[src/rtl/comp_gate_pkg.sv]
// Shared types and constants for the multi-channel comparator gate counter.
package comp_gate_pkg;

   localparam int NUM_CH_DEF      = 4;
   localparam int CNT_W_DEF       = 8;
   localparam int SYNC_STAGES_DEF = 2;
   localparam int FILT_LEN_DEF    = 3;

   typedef enum logic [1:0] {
      IDLE = 2'd0,
      RUN  = 2'd1,
      HOLD = 2'd2
   } state_t;

   typedef logic [CNT_W_DEF-1:0] count_t;

   // Comparator-edge to filtered-value delay with the debounce stage built in.
   function automatic int chan_latency(input int sync_stages, input int filt_len);
      return sync_stages + filt_len;
   endfunction

endpackage

[src/rtl/comp_chan_filter.sv]
// Synchroniser plus debounce for one comparator channel.
// The debounce stage exists only when COMP_GATE_FILT_EN is defined.
module comp_chan_filter
   import comp_gate_pkg::*;
#(
   parameter int SYNC_STAGES = SYNC_STAGES_DEF
`ifdef COMP_GATE_FILT_EN
   ,
   parameter int FILT_LEN    = FILT_LEN_DEF
`endif
) (
   input  logic clk,
   input  logic rst_n,
   input  logic raw,
   output logic filt
);

   logic [SYNC_STAGES-1:0] sync_q;
   logic                   synced;

   // NOTE: flops use <= so every stage samples the value from before the edge.
   always_ff @(posedge clk or negedge rst_n) begin
      if (!rst_n) begin
         sync_q <= '0;
      end else begin
         sync_q <= {sync_q[SYNC_STAGES-2:0], raw};
      end
   end

   assign synced = sync_q[SYNC_STAGES-1];

`ifdef COMP_GATE_FILT_EN
   localparam int RUN_W = $clog2(FILT_LEN + 1);

   logic [RUN_W-1:0] run_q;
   logic             filt_q;

   // run_q counts consecutive synced samples that disagree with the filtered value.
   always_ff @(posedge clk or negedge rst_n) begin
      if (!rst_n) begin
         run_q  <= '0;
         filt_q <= 1'b0;
      end else if (synced == filt_q) begin
         run_q <= '0;
      end else if (run_q == RUN_W'(FILT_LEN - 1)) begin
         run_q  <= '0;
         filt_q <= synced;
      end else begin
         run_q <= run_q + 1'b1;
      end
   end

   assign filt = filt_q;
`else
   assign filt = synced;
`endif

endmodule

[src/rtl/comp_gate_counter.sv]
// Multi-channel single-slope conversion: gated per-channel counters with valid/ready output.
// Define COMP_GATE_FILT_EN to add the per-channel debounce filter (FILT_LEN exists only then).
module comp_gate_counter
   import comp_gate_pkg::*;
#(
   parameter int NUM_CH      = NUM_CH_DEF,
   parameter int CNT_W       = CNT_W_DEF,
   parameter int SYNC_STAGES = SYNC_STAGES_DEF
`ifdef COMP_GATE_FILT_EN
   ,
   parameter int FILT_LEN    = FILT_LEN_DEF
`endif
) (
   input  logic                    Clk,
   input  logic                    Rst_n,
   input  logic                    Start,
   input  logic [NUM_CH-1:0]       Comp_In,
   output logic [NUM_CH-1:0]       Gate_Out,
   output logic                    Busy,
   output logic [NUM_CH*CNT_W-1:0] Count_Out,
   output logic [NUM_CH-1:0]       Ovf,
   output logic                    Valid,
   input  logic                    Ready
);

   localparam logic [CNT_W-1:0] CNT_MAX = '1;

   state_t                        state_q, state_d;
   logic   [NUM_CH-1:0]           filt;
   logic   [NUM_CH-1:0][CNT_W-1:0] cnt_q, cnt_d;
   logic   [NUM_CH-1:0]           done_q, done_d;
   logic   [NUM_CH-1:0]           ovf_q, ovf_d;
   logic   [NUM_CH-1:0]           gate_q, gate_d;

   for (genvar i = 0; i < NUM_CH; i++) begin : g_chan
      comp_chan_filter #(
         .SYNC_STAGES(SYNC_STAGES)
`ifdef COMP_GATE_FILT_EN
         ,
         .FILT_LEN(FILT_LEN)
`endif
      ) u_filter (
         .clk  (Clk),
         .rst_n(Rst_n),
         .raw  (Comp_In[i]),
         .filt (filt[i])
      );
   end

   always_ff @(posedge Clk or negedge Rst_n) begin
      if (!Rst_n) begin
         state_q <= IDLE;
      end else begin
         state_q <= state_d;
      end
   end

   // NOTE: every signal gets a default first so no latch can be inferred.
   always_comb begin
      state_d = state_q;
      cnt_d   = cnt_q;
      done_d  = done_q;
      ovf_d   = ovf_q;
      gate_d  = '0;
      unique case (state_q)
         IDLE: begin
            if (Start) begin
               state_d = RUN;
               cnt_d   = '0;
               done_d  = '0;
               ovf_d   = '0;
            end
         end
         RUN: begin
            for (int i = 0; i < NUM_CH; i++) begin
               if (!done_q[i]) begin
                  gate_d[i] = !filt[i];
                  if (filt[i]) begin
                     done_d[i] = 1'b1;
                  end else if (cnt_q[i] != CNT_MAX) begin
                     cnt_d[i] = cnt_q[i] + 1'b1;
                  end else begin
                     done_d[i] = 1'b1;
                     ovf_d[i]  = 1'b1;
                  end
               end
            end
            // Leave on the same edge that retires the last channel.
            if (&done_d) begin
               state_d = HOLD;
            end
         end
         HOLD: begin
            if (Ready) begin
               state_d = IDLE;
            end
         end
         default: state_d = IDLE;
      endcase
   end

   always_ff @(posedge Clk or negedge Rst_n) begin
      if (!Rst_n) begin
         cnt_q  <= '0;
         done_q <= '0;
         ovf_q  <= '0;
         gate_q <= '0;
      end else begin
         cnt_q  <= cnt_d;
         done_q <= done_d;
         ovf_q  <= ovf_d;
         gate_q <= gate_d;
      end
   end

   assign Count_Out = cnt_q;
   assign Ovf       = ovf_q;
   assign Gate_Out  = gate_q;
   assign Valid     = (state_q == HOLD);
   assign Busy      = (state_q != IDLE);

endmodule

[config.mk]
export PLATFORM = asap7
export DESIGN_NAME = comp_gate_counter
export DESIGN_NICKNAME = d
export VERILOG_FILES = /design/src/rtl/comp_gate_pkg.sv /design/src/rtl/comp_chan_filter.sv /design/src/rtl/comp_gate_counter.sv
export SDC_FILE = /design/constraint.sdc
export NUM_CORES = 1
export LEC_CHECK = 0
export ABC_AREA = 1
export BUFFER_PORTS_ARGS = -buffer_cell BUFx2_ASAP7_75t_R
export CORE_MARGIN = 1
export CORE_UTILIZATION = 59
export CORNER = TC
export CTS_BUF_LIST = BUFx4_ASAP7_75t_R
export DETAILED_ROUTE_END_ITERATION = 16
export GPL_ROUTABILITY_DRIVEN = 0
export PLACE_DENSITY = 0.83
export SLEW_MARGIN = 20
export SYNTH_ARGS = -nofsm -noshare
export SYNTH_HDL_FRONTEND = slang
export SYNTH_HIERARCHICAL = 1
export SYNTH_MINIMUM_KEEP_SIZE = 0
export SYNTH_SLANG_ARGS = --single-unit
[constraint.sdc]
# times in ps, capacitances in fF
create_clock -name Clk -period 330 [get_ports Clk]
set_input_delay 66 -clock Clk [delete_from_list [all_inputs] [get_ports Clk]]
set_output_delay 66 -clock Clk [all_outputs]
set_load 1 [all_outputs]
* Yosys cells after proc, flatten, opt, wreduce, memory -nomap -nowiden
Cells that the tools add are included.
** Storage, ports and cells
- Register bits :: 54
- Input port bits :: 8
- Word-level logic and storage cells :: 116
- Output and inout bits :: 42
** Operators by class
- Mux-type cells :: 54
- Reduce and logical (&&, ||, !) cells :: 18
- Add/subtract/negate cells :: 4
- Equality and inequality tests :: 25
** Operators with widths (number)
- $mux W8 :: 12
- $pmux W32 S2 :: 1
- $reduce_and A5 Y1 :: 8
- $ne A2 B2 Y1 const B :: 18
- $add A8 B1 Y8 const B :: 4
- $mux W1 :: 32
- $mux W32 :: 1
- $ne A8 B8 Y1 const B :: 4
- $pmux W4 S2 :: 2
- $mux W4 :: 2
- $mux W2 :: 3
- $pmux W2 S3 :: 1
- $logic_not A1 Y1 :: 4
- $reduce_and A4 Y1 :: 1
- $reduce_bool A2 Y1 :: 2
- $reduce_and A3 Y1 :: 1
- $eq A2 B1 Y1 const B :: 1
- $eq A2 B2 Y1 const B :: 1
- $logic_not A2 Y1 :: 1
- $ne A2 B1 Y1 const B :: 1
- $reduce_and A2 Y1 :: 1

* Longest topological paths before layout
Gate-level depths: netlist (run 1).
- Depth in word-level cells :: 8
- Mapped depth :: 8
- Depth with buffers taken out :: 8

* Hierarchy
Netlist (run 1), hierarchy kept.
** By module, submodules not included
- comp_gate_counter :: area each 40.474 um^2, instances 1, cells an instance 305, seq. area each 17.438 um^2
- comp_chan_filter :: area each 0.948 um^2, instances 4, cells an instance 5, seq. area each 0.758 um^2

* Worst setup path after synthesis (run 1)
Ideal clock, no wire load.
- Kind :: register to register
- From :: register state_q[1]
- To :: register cnt_q, in the netlist Count_Out[19]
- Data required time :: 303.1 ps
- Data arrival time :: 257.0 ps
- Library setup time :: 26.9 ps
- Slack :: 46.0 ps
- Clock period less this slack :: 284.0 ps
- Cell stages (with the launch flop) :: 8
- Buffers on the path :: 0
- Cell sequence :: DFFASRHQNx1 > NAND2x2 > NOR2x2 > INVx2 > OAI21x1 > INVx3 > NAND2x1 > OAI21x1
** Between the ends
- Longest elaborated chain between the ends :: 3
- Elaborated cells between the ends (all ways) :: 9
** Ends and longest elaborated chain
- start, declared :: RTL line comp_gate_counter.sv:28 : state_t state_q, state_d;
- start signal, assigned :: RTL line comp_gate_counter.sv:54 : state_q <= state_d;
- $eq A2 B1 Y1 / $logic_not A2 Y1 (equally long branches) :: RTL line comp_gate_counter.sv:65 : unique case (state_q)
- $ne A2 B2 Y1 (no source line) / $reduce_bool A2 Y1 (equally long branches)
- $reduce_and A5 Y1 (no source line)
- end signal, assigned :: RTL line comp_gate_counter.sv:109 : cnt_q <= cnt_d;
- end, declared :: RTL line comp_gate_counter.sv:30 : logic [NUM_CH-1:0][CNT_W-1:0] cnt_q, cnt_d;
Several ways; a longest one is shown, not always the timed one.
A chain may end at the register's enable or synchronous reset.

* Worst setup path in the final report (run 1)
- From :: register state_q[1]
- To :: register cnt_q, in the netlist Count_Out[9]
The elaborated chain is that of the path after synthesis.

==> flow_metrics.tcl, run 1 <==
set metrics [dict create \
    grt_pass1_wl_mm 1.26 \
    crit_fanout 8 \
    drive_gt1_share_pct 25.9 \
    crit_type "reg -> reg" \
    synth_adder_area_share_pct 0 \
    min_path_type "in -> reg" \
    track_usage_pct 8.59 \
    yosys.area_share.simple_pct 22.2 \
    place_hpwl_um 595 \
    avgRoutedWirePerCell_um 1.53 \
    rrSetupSlack_ps 22 \
    rsz0062_at_grt "false" \
    synth_comb_area_leader "simple AND/OR/NAND/NOR gates" \
    h-tree-depth 2 \
    root_buffer "BUFx4" \
    cap_violations 0 \
    viasPerCell 6.07 \
    area_delta_synth_final_pct 19.8 \
    critical_path_required_ps 371 \
    yosys_warnings 36 \
    ctsResizeCount 0 \
    synth_compound_area_share_pct 19.1 \
    placedCellCount 490 \
    synth_area_um2 44.3 \
    r2r-end "Count_Out[9]" \
    utilization_pct 73.8 \
    ant_nets 0 \
    fillCellCount 397 \
    finalMaxSlewViolations 0 \
    cts_tree "built" \
    cp-endpoint "Count_Out[9]" \
    p_leak_nw 37.8 \
    num_vias 3024 \
    grt-ovfl-total 0 \
    yosys.cell_types.count 27 \
    cts_setup_buffers 0 \
    nNetsFinal 443 \
    end_kind "flop" \
    die_x_um 10.7 \
    syn_avg_cell_area_um2 0.136 \
    grt_max_degree 33 \
    routed_wl_um 762 \
    die_y_um 10.7 \
    hold_violations 0 \
    synth_cells 325 \
    worstPathArrival_ps 349 \
    cts_sinks 54 \
    cpLargestDelayFamily "flip-flops" \
    startpoint "state_q[1]" \
    grt_pass1_vias 2812 \
    clock.fmax_mhz 3250 \
    first_pass_iters 3 \
    final_area_um2 53.0 \
    path_clk_slew_ps 29 \
    fin_skew_ps 4.57 \
    cts_buffer_depth 2 \
    fp-row-count 31 \
    seq_area_frac_synth_pct 46.2 \
    r2r_cells 8 \
    worstSetupStartpointType "flop" \
    dieArea_um2 114 \
    power.density_mw_per_mm2 12300 \
    min_period_ps 308 \
    route.detailed.drc 0 \
    tns_ps 0 \
    insertion_delay_ps 59 \
    worst_pin_slew_ps 143 \
    antennaDiodeCount 0 \
    ctsHoldBuffers 0 \
    core_um2 71.9 \
    crit_buf_inv 3 \
    max_slew_margin_pct 55.4 \
    mostFrequentLayoutCells "54 x DFFASRHQNx1, 54 x TIEHIx1, 52 x INVx1" \
    crit_path_cell_trace "INVx2 > NOR2x2 > BUFx3 > NAND2x1 > OAI21x1 > INVx3 > OA21x2 > NOR2x1" \
    ioPinCount 50 \
    setup_viol 0 \
    synth-xor-area-share_pct 3.99 \
    irDropWorstVdd_uv 4090 \
    period_share_pct 93.2 \
    r2r-start "state_q[1]" \
    cts_buffers 5 \
    placed_area_um2 52.3 \
    crit_cells 8 \
    status "complete, no violations" \
    max_stage_delay_ps 84 \
    portBuffers 49 \
    instances_no_fill 498 \
    synth-seq-cells 54 \
    drt_iter0_drc 74 \
    crit_slowest_cell "DFFASRHQNx1" \
    start_util_pct 61.6 \
]
==> per-layer routing <==
metal  part of all wire, %  vias to the layer above  GRT usage [%]  routed length (µm)
M1                       -                     1178              -                   -
M2                      34                     1639           18.1                 260
M3                      52                      174           18.7                 396
M4                      10                       33           2.49                  77
M5                     3.7                        0           2.55                  28
M6                       0                        0              0                   0
M7                       0                        -              0                   0
==> synth_stat cells <==
| cell | number | area share (%) |
|---|---|---|
| AO32x1 | 5 | 1.3 |
| AND2x4 | 2 | 0.66 |
| NAND2x1 | 29 | 5.7 |
| XNOR2x2 | 2 | 0.72 |
| AO31x2 | 1 | 0.53 |
| OR3x1 | 3 | 0.59 |
| OA21x2 | 8 | 1.8 |
| INVx1 | 52 | 5.1 |
| XOR2x2 | 9 | 3.3 |
| DFFASRHQNx1 | 54 | 46 |
| NOR2x2 | 2 | 0.66 |
| AND3x1 | 6 | 1.2 |
| NAND2x2 | 2 | 0.66 |
| AO21x1 | 30 | 5.9 |
| AOI21x1 | 9 | 2.4 |
| AND2x2 | 8 | 1.6 |
| TIEHIx1 | 5 | 0.49 |
| OR4x1 | 4 | 0.92 |
| OAI22x1 | 4 | 1.3 |
| NOR2x1 | 50 | 9.9 |
| INVx5 | 1 | 0.23 |
| NAND3x1 | 1 | 0.36 |
| BUFx2 | 2 | 0.33 |
| BUFx3 | 1 | 0.20 |
| INVx3 | 10 | 1.6 |
| INVx2 | 3 | 0.40 |
| OAI21x1 | 22 | 5.8 |
==> how the worst min path moves through the flow <==
stage,start,end,slack [ps],depth (start not counted)
6_report,Comp_In[0],g_chan[0].u_filter/sync_q[0],5,1
5_1_grt,Comp_In[2],g_chan[2].u_filter/sync_q[0],0.4,1
4_1_cts,Comp_In[3],g_chan[3].u_filter/sync_q[0],4,1
3_5_place_dp,g_chan[3].u_filter/sync_q[0],g_chan[3].u_filter/sync_q[1],52,1
3_3_place_gp,g_chan[3].u_filter/sync_q[0],g_chan[3].u_filter/sync_q[1],52,1
2_1_floorplan,Rst_n,Count_Out[0],45,0
==> where the power goes <==
group | internal (mW) | switching (mW)
Sequential | 0.185 | 0.0371
Combinational | 0.127 | 0.212
Clock | 0.0346 | 0.0585
Total | 0.347 | 0.307
==> stage by stage <==
| stage | power (mW) | setup WS [ps] | hold slack [ps] |
|---|---|---|---|
| CTS | 0.657 | 24.5 | 3.58 |
| floorplan | 0.492 | 46.0 | 44.8 |
| detailed placement | 0.566 | 28.7 | 51.8 |
| finish | 0.654 | 22.4 | 4.59 |
| global route | 0.680 | 11.6 | 0.386 |
| global placement | 0.561 | 33.2 | 51.6 |
==> area by class of cell <==
| type | count | area (µm²) | area share (%) |
|---|---|---|---|
| timing repair buffer | 57 | 4.33 | 8.16 |
| clock inverter | 2 | 0.117 | 0.220 |
| tap | 62 | 1.81 | 3.41 |
| sequential | 54 | 20.5 | 38.6 |
| inverter | 66 | 3.28 | 6.18 |
| clock buffer | 6 | 0.612 | 1.15 |
| multi-input combinational | 197 | 20.1 | 37.8 |
| tie | 54 | 2.36 | 4.45 |
==> flip-flops by register name (all words and copies together), names as in the netlist <==
| name | cells |
|---|---|
| Count_Out | 32 |
| state_q | 2 |
| done_q | 4 |
| Gate_Out | 4 |
| g_chan.u_filter/sync_q | 8 |
| Ovf | 4 |
==> cell families (layout without fill, tap and decap cells) <==
family                    after synthesis  after routing
other                                   5             54
AOI/OAI and AO/OA                      79             79
buffers and inverters                  69            131
DFF                                    54             54
xor gates and xnor gates               11             11
and+or+nand+nor                       107            107
No activity file was read; power rests on OpenSTA's default activity.
==> inputs of run 2 (changes only) <==
--- a/config.mk
+++ b/config.mk
@@ -5,10 +5,10 @@
 export SDC_FILE = /design/constraint.sdc
 export NUM_CORES = 1
 export LEC_CHECK = 0
-export ABC_AREA = 1
+export ABC_AREA = 0
 export BUFFER_PORTS_ARGS = -buffer_cell BUFx2_ASAP7_75t_R
-export CORE_MARGIN = 1
-export CORE_UTILIZATION = 59
+export CORE_MARGIN = 1.5
+export CORE_UTILIZATION = 58
 export CORNER = TC
 export CTS_BUF_LIST = BUFx4_ASAP7_75t_R
 export DETAILED_ROUTE_END_ITERATION = 16
==> run 2 against run 1 <==
  * Sequential power fell by 2%
  * Non-clock buffer count is 6 higher
  * First-iteration DRC count increased by 47%
  * Critical endpoint is now Count_Out[10]
  * Critical path type unchanged
  * Largest cell class unchanged
  * Utilization decreased by 1.1 points
  * Cell count down 10%
  * Wire length decreased by 4.9%
==> flow_metrics.tcl, run 2 <==
set metrics [dict create \
    start_util_pct 59.2 \
    avgRoutedWirePerCell_um 1.62 \
    period_share_pct 94.3 \
    hold_violations 0 \
    drive_gt1_share_pct 30.9 \
    ant_nets 0 \
    ctsHoldBuffers 0 \
    synth_area_um2 39.3 \
    grt_max_degree 55 \
    root_buffer "BUFx4" \
    syn_avg_cell_area_um2 0.144 \
    crit_type "reg -> reg" \
    swShare_pct 42.5 \
    status "complete, no violations" \
    worst_pin_slew_ps 103 \
    max_slew_margin_pct 67.9 \
    cpLargestDelayFamily "simple AND/OR/NAND/NOR gates" \
    clock.fmax_mhz 3210 \
    seq_area_frac_synth_pct 52.0 \
    critical_path_required_ps 375 \
    worstSetupStartpointType "flop" \
    largest_reg_flops 32 \
    insertion_delay_ps 60 \
    synth_cells 274 \
    dieArea_um2 126 \
    grt_pass1_vias 2594 \
    first_pass_iters 4 \
    max_stage_delay_ps 76 \
    p_seq_share_pct 37.0 \
    finalMaxSlewViolations 0 \
    synth_top_area_cell "DFFASRHQNx1" \
    cts_setup_buffers 0 \
    p_int_mw 0.339 \
    setup_viol 0 \
    synth-seq-cells 54 \
    synth_common_cells "54 x DFFASRHQNx1, 49 x INVx1, 20 x AND3x1" \
    power_frac_comb_pct 46.6 \
    clockPowerShare_pct 16.4 \
    core_um2 66.5 \
    crit_buf_inv 0 \
    path_clk_slew_ps 31 \
    ioPinCount 50 \
    irDropWorstVdd_uv 3670 \
    total_power_mw 0.590 \
    synth_area_leaders "DFFASRHQNx1 52%, INVx1 5.4%, AND3x1 4.4%, AO21x1 3.8%, NOR2x1 3.1%" \
    nNetsFinal 395 \
    synthArstFlopShare_pct 100 \
    viasPerCell 6.40 \
    fin_skew_ps 4.24 \
    die_x_um 11.2 \
    cts_buffer_depth 2 \
    crit_fanout 7 \
    cts_tree "built" \
    p_leak_nw 34.1 \
    worstPathArrival_ps 357 \
    die_y_um 11.2 \
    power.density_mw_per_mm2 12200 \
    portBuffers 49 \
    place_hpwl_um 544 \
    routed_wl_um 725 \
    antennaDiodeCount 0 \
    grt-ovfl-total 0 \
    area_delta_synth_final_pct 22.9 \
    switchingPower_mw 0.251 \
    fp-row-count 30 \
    cts_buffers 5 \
    h-tree-depth 2 \
    placedCellCount 436 \
    cap_violations 0 \
    crit_slowest_cell "DFFASRHQNx1" \
    tns_ps 0 \
    cts_sinks 54 \
    yosys_warnings 36 \
    grt_pass1_wl_mm 1.21 \
    mostFrequentLayoutCells "54 x DFFASRHQNx1, 54 x TIEHIx1, 53 x BUFx2" \
    fillCellCount 346 \
    rsz0062_at_grt "false" \
    instances_no_fill 448 \
    synth_top_area_share_pct 52.0 \
    end_kind "flop" \
    yosys.cell_count.top_type "DFFASRHQNx1" \
    synth_ff_type "DFFASRHQNx1" \
    ctsResizeCount 0 \
    worst_hold_slack_ps 18.6 \
    min_period_ps 311 \
    drt_iter0_drc 109 \
    yosys.cell_types.count 32 \
    num_vias 2866 \
    crit_path_cell_trace "OR5x1 > OR4x1 > NAND2x1 > AO21x1 > AND3x1" \
    route.detailed.drc 0 \
    track_usage_pct 7.28 \
    min_path_type "in -> async" \
]
==> run 2: cell count changes after synthesis, sizes merged, moves of 3 or more <==
cell   before  now
NAND2      31    7
BUF         3    6
OR4         4   12
AO21       30   18
AOI21       9    5
OA211       0    6
AND3        6   20
OR5         0    3
OR2         0    3
NOR2       52   14
OAI21      22    7
XOR2        9    0
INV        66   60
OR3         3   12
==> run 2: routing by layer <==
metal / up-vias / wire (µm) / part of all wire, % / global-route usage (%)
M7: - / 0 / 0 / 0
M6: 0 / 0 / 0 / 0
M5: 0 / 22 / 3.0 / 1.99
M3: 189 / 377 / 52 / 15.0
M1: 1077 / - / - / -
M2: 1564 / 249 / 34 / 16.2
M4: 36 / 76 / 10 / 2.41
==> run 2: area by class of cell <==
cell class / count / area, µm² / share of cell area [%]
Sequential cell: 54 / 20.5 / 42.3
Inverter: 60 / 2.90 / 6.00
Clock inverter: 3 / 0.262 / 0.543
Multi-Input combinational cell: 149 / 15.3 / 31.6
Tap cell: 60 / 1.75 / 3.62
Clock buffer: 5 / 0.510 / 1.06
Tie cell: 54 / 2.36 / 4.89
Timing Repair Buffer: 63 / 4.80 / 9.92
==> run 2: worst paths after layout <==
| kind | start | depth (start not counted) | slack [ps] | to |
|---|---|---|---|---|
| max in group asynchronous | Rst_n | 2 | 273 | Gate_Out[1] |
| min in group Clk | Comp_In[0] | 2 | 20 | g_chan[0].u_filter/sync_q[0] |
| worst min-delay path | Rst_n | 2 | 19 | Count_Out[30] |
| worst min register to register | g_chan[3].u_filter/sync_q[0] | 1 | 47 | g_chan[3].u_filter/sync_q[1] |
| worst max-delay path | Count_Out[11] | 5 | 19 | Count_Out[10] |
| worst max register to register | Count_Out[11] | 5 | 19 | Count_Out[10] |
==> run 2: worst reg2reg max path: cells and delay by family (launching register included) <==
kind	cells	stage delay, ps
DFF	1	76
and+or+nand+nor	4	190
AOI/OAI and AO/OA	1	31
==> run 2: logic make-up after synthesis <==
group / share of synthesized area [%]
AO/OA/AOI/OAI: 17.2
XOR/XNOR: 1.63
buffers and inverters: 8.52
flip-flops: 52.0
other: 0.556
AND/OR/NAND/NOR: 20.1
==> run 2: power groups by stage <==
| stage | clock network, mW | logic, mW | registers, mW |
|---|---|---|---|
| floorplan | 0 | 0.203 | 0.225 |
| finish | 0.0967 | 0.275 | 0.218 |
| global placement | 0 | 0.272 | 0.222 |
| CTS | 0.0982 | 0.275 | 0.218 |
| detailed placement | 0 | 0.275 | 0.222 |
| global route | 0.104 | 0.289 | 0.221 |
==> run 2: through the flow <==
stage          setup slack (ps)  instance area (µm²)  utilization (%)
2_1_floorplan              27.7                 41.5                -
3_3_place_gp               32.1                 47.3             71.1
3_5_place_dp               24.7                 47.3             71.1
4_1_cts                    22.2                 48.1             72.3
5_1_grt                    13.2                 48.3             72.7
6_report                   18.8                 48.3             72.7
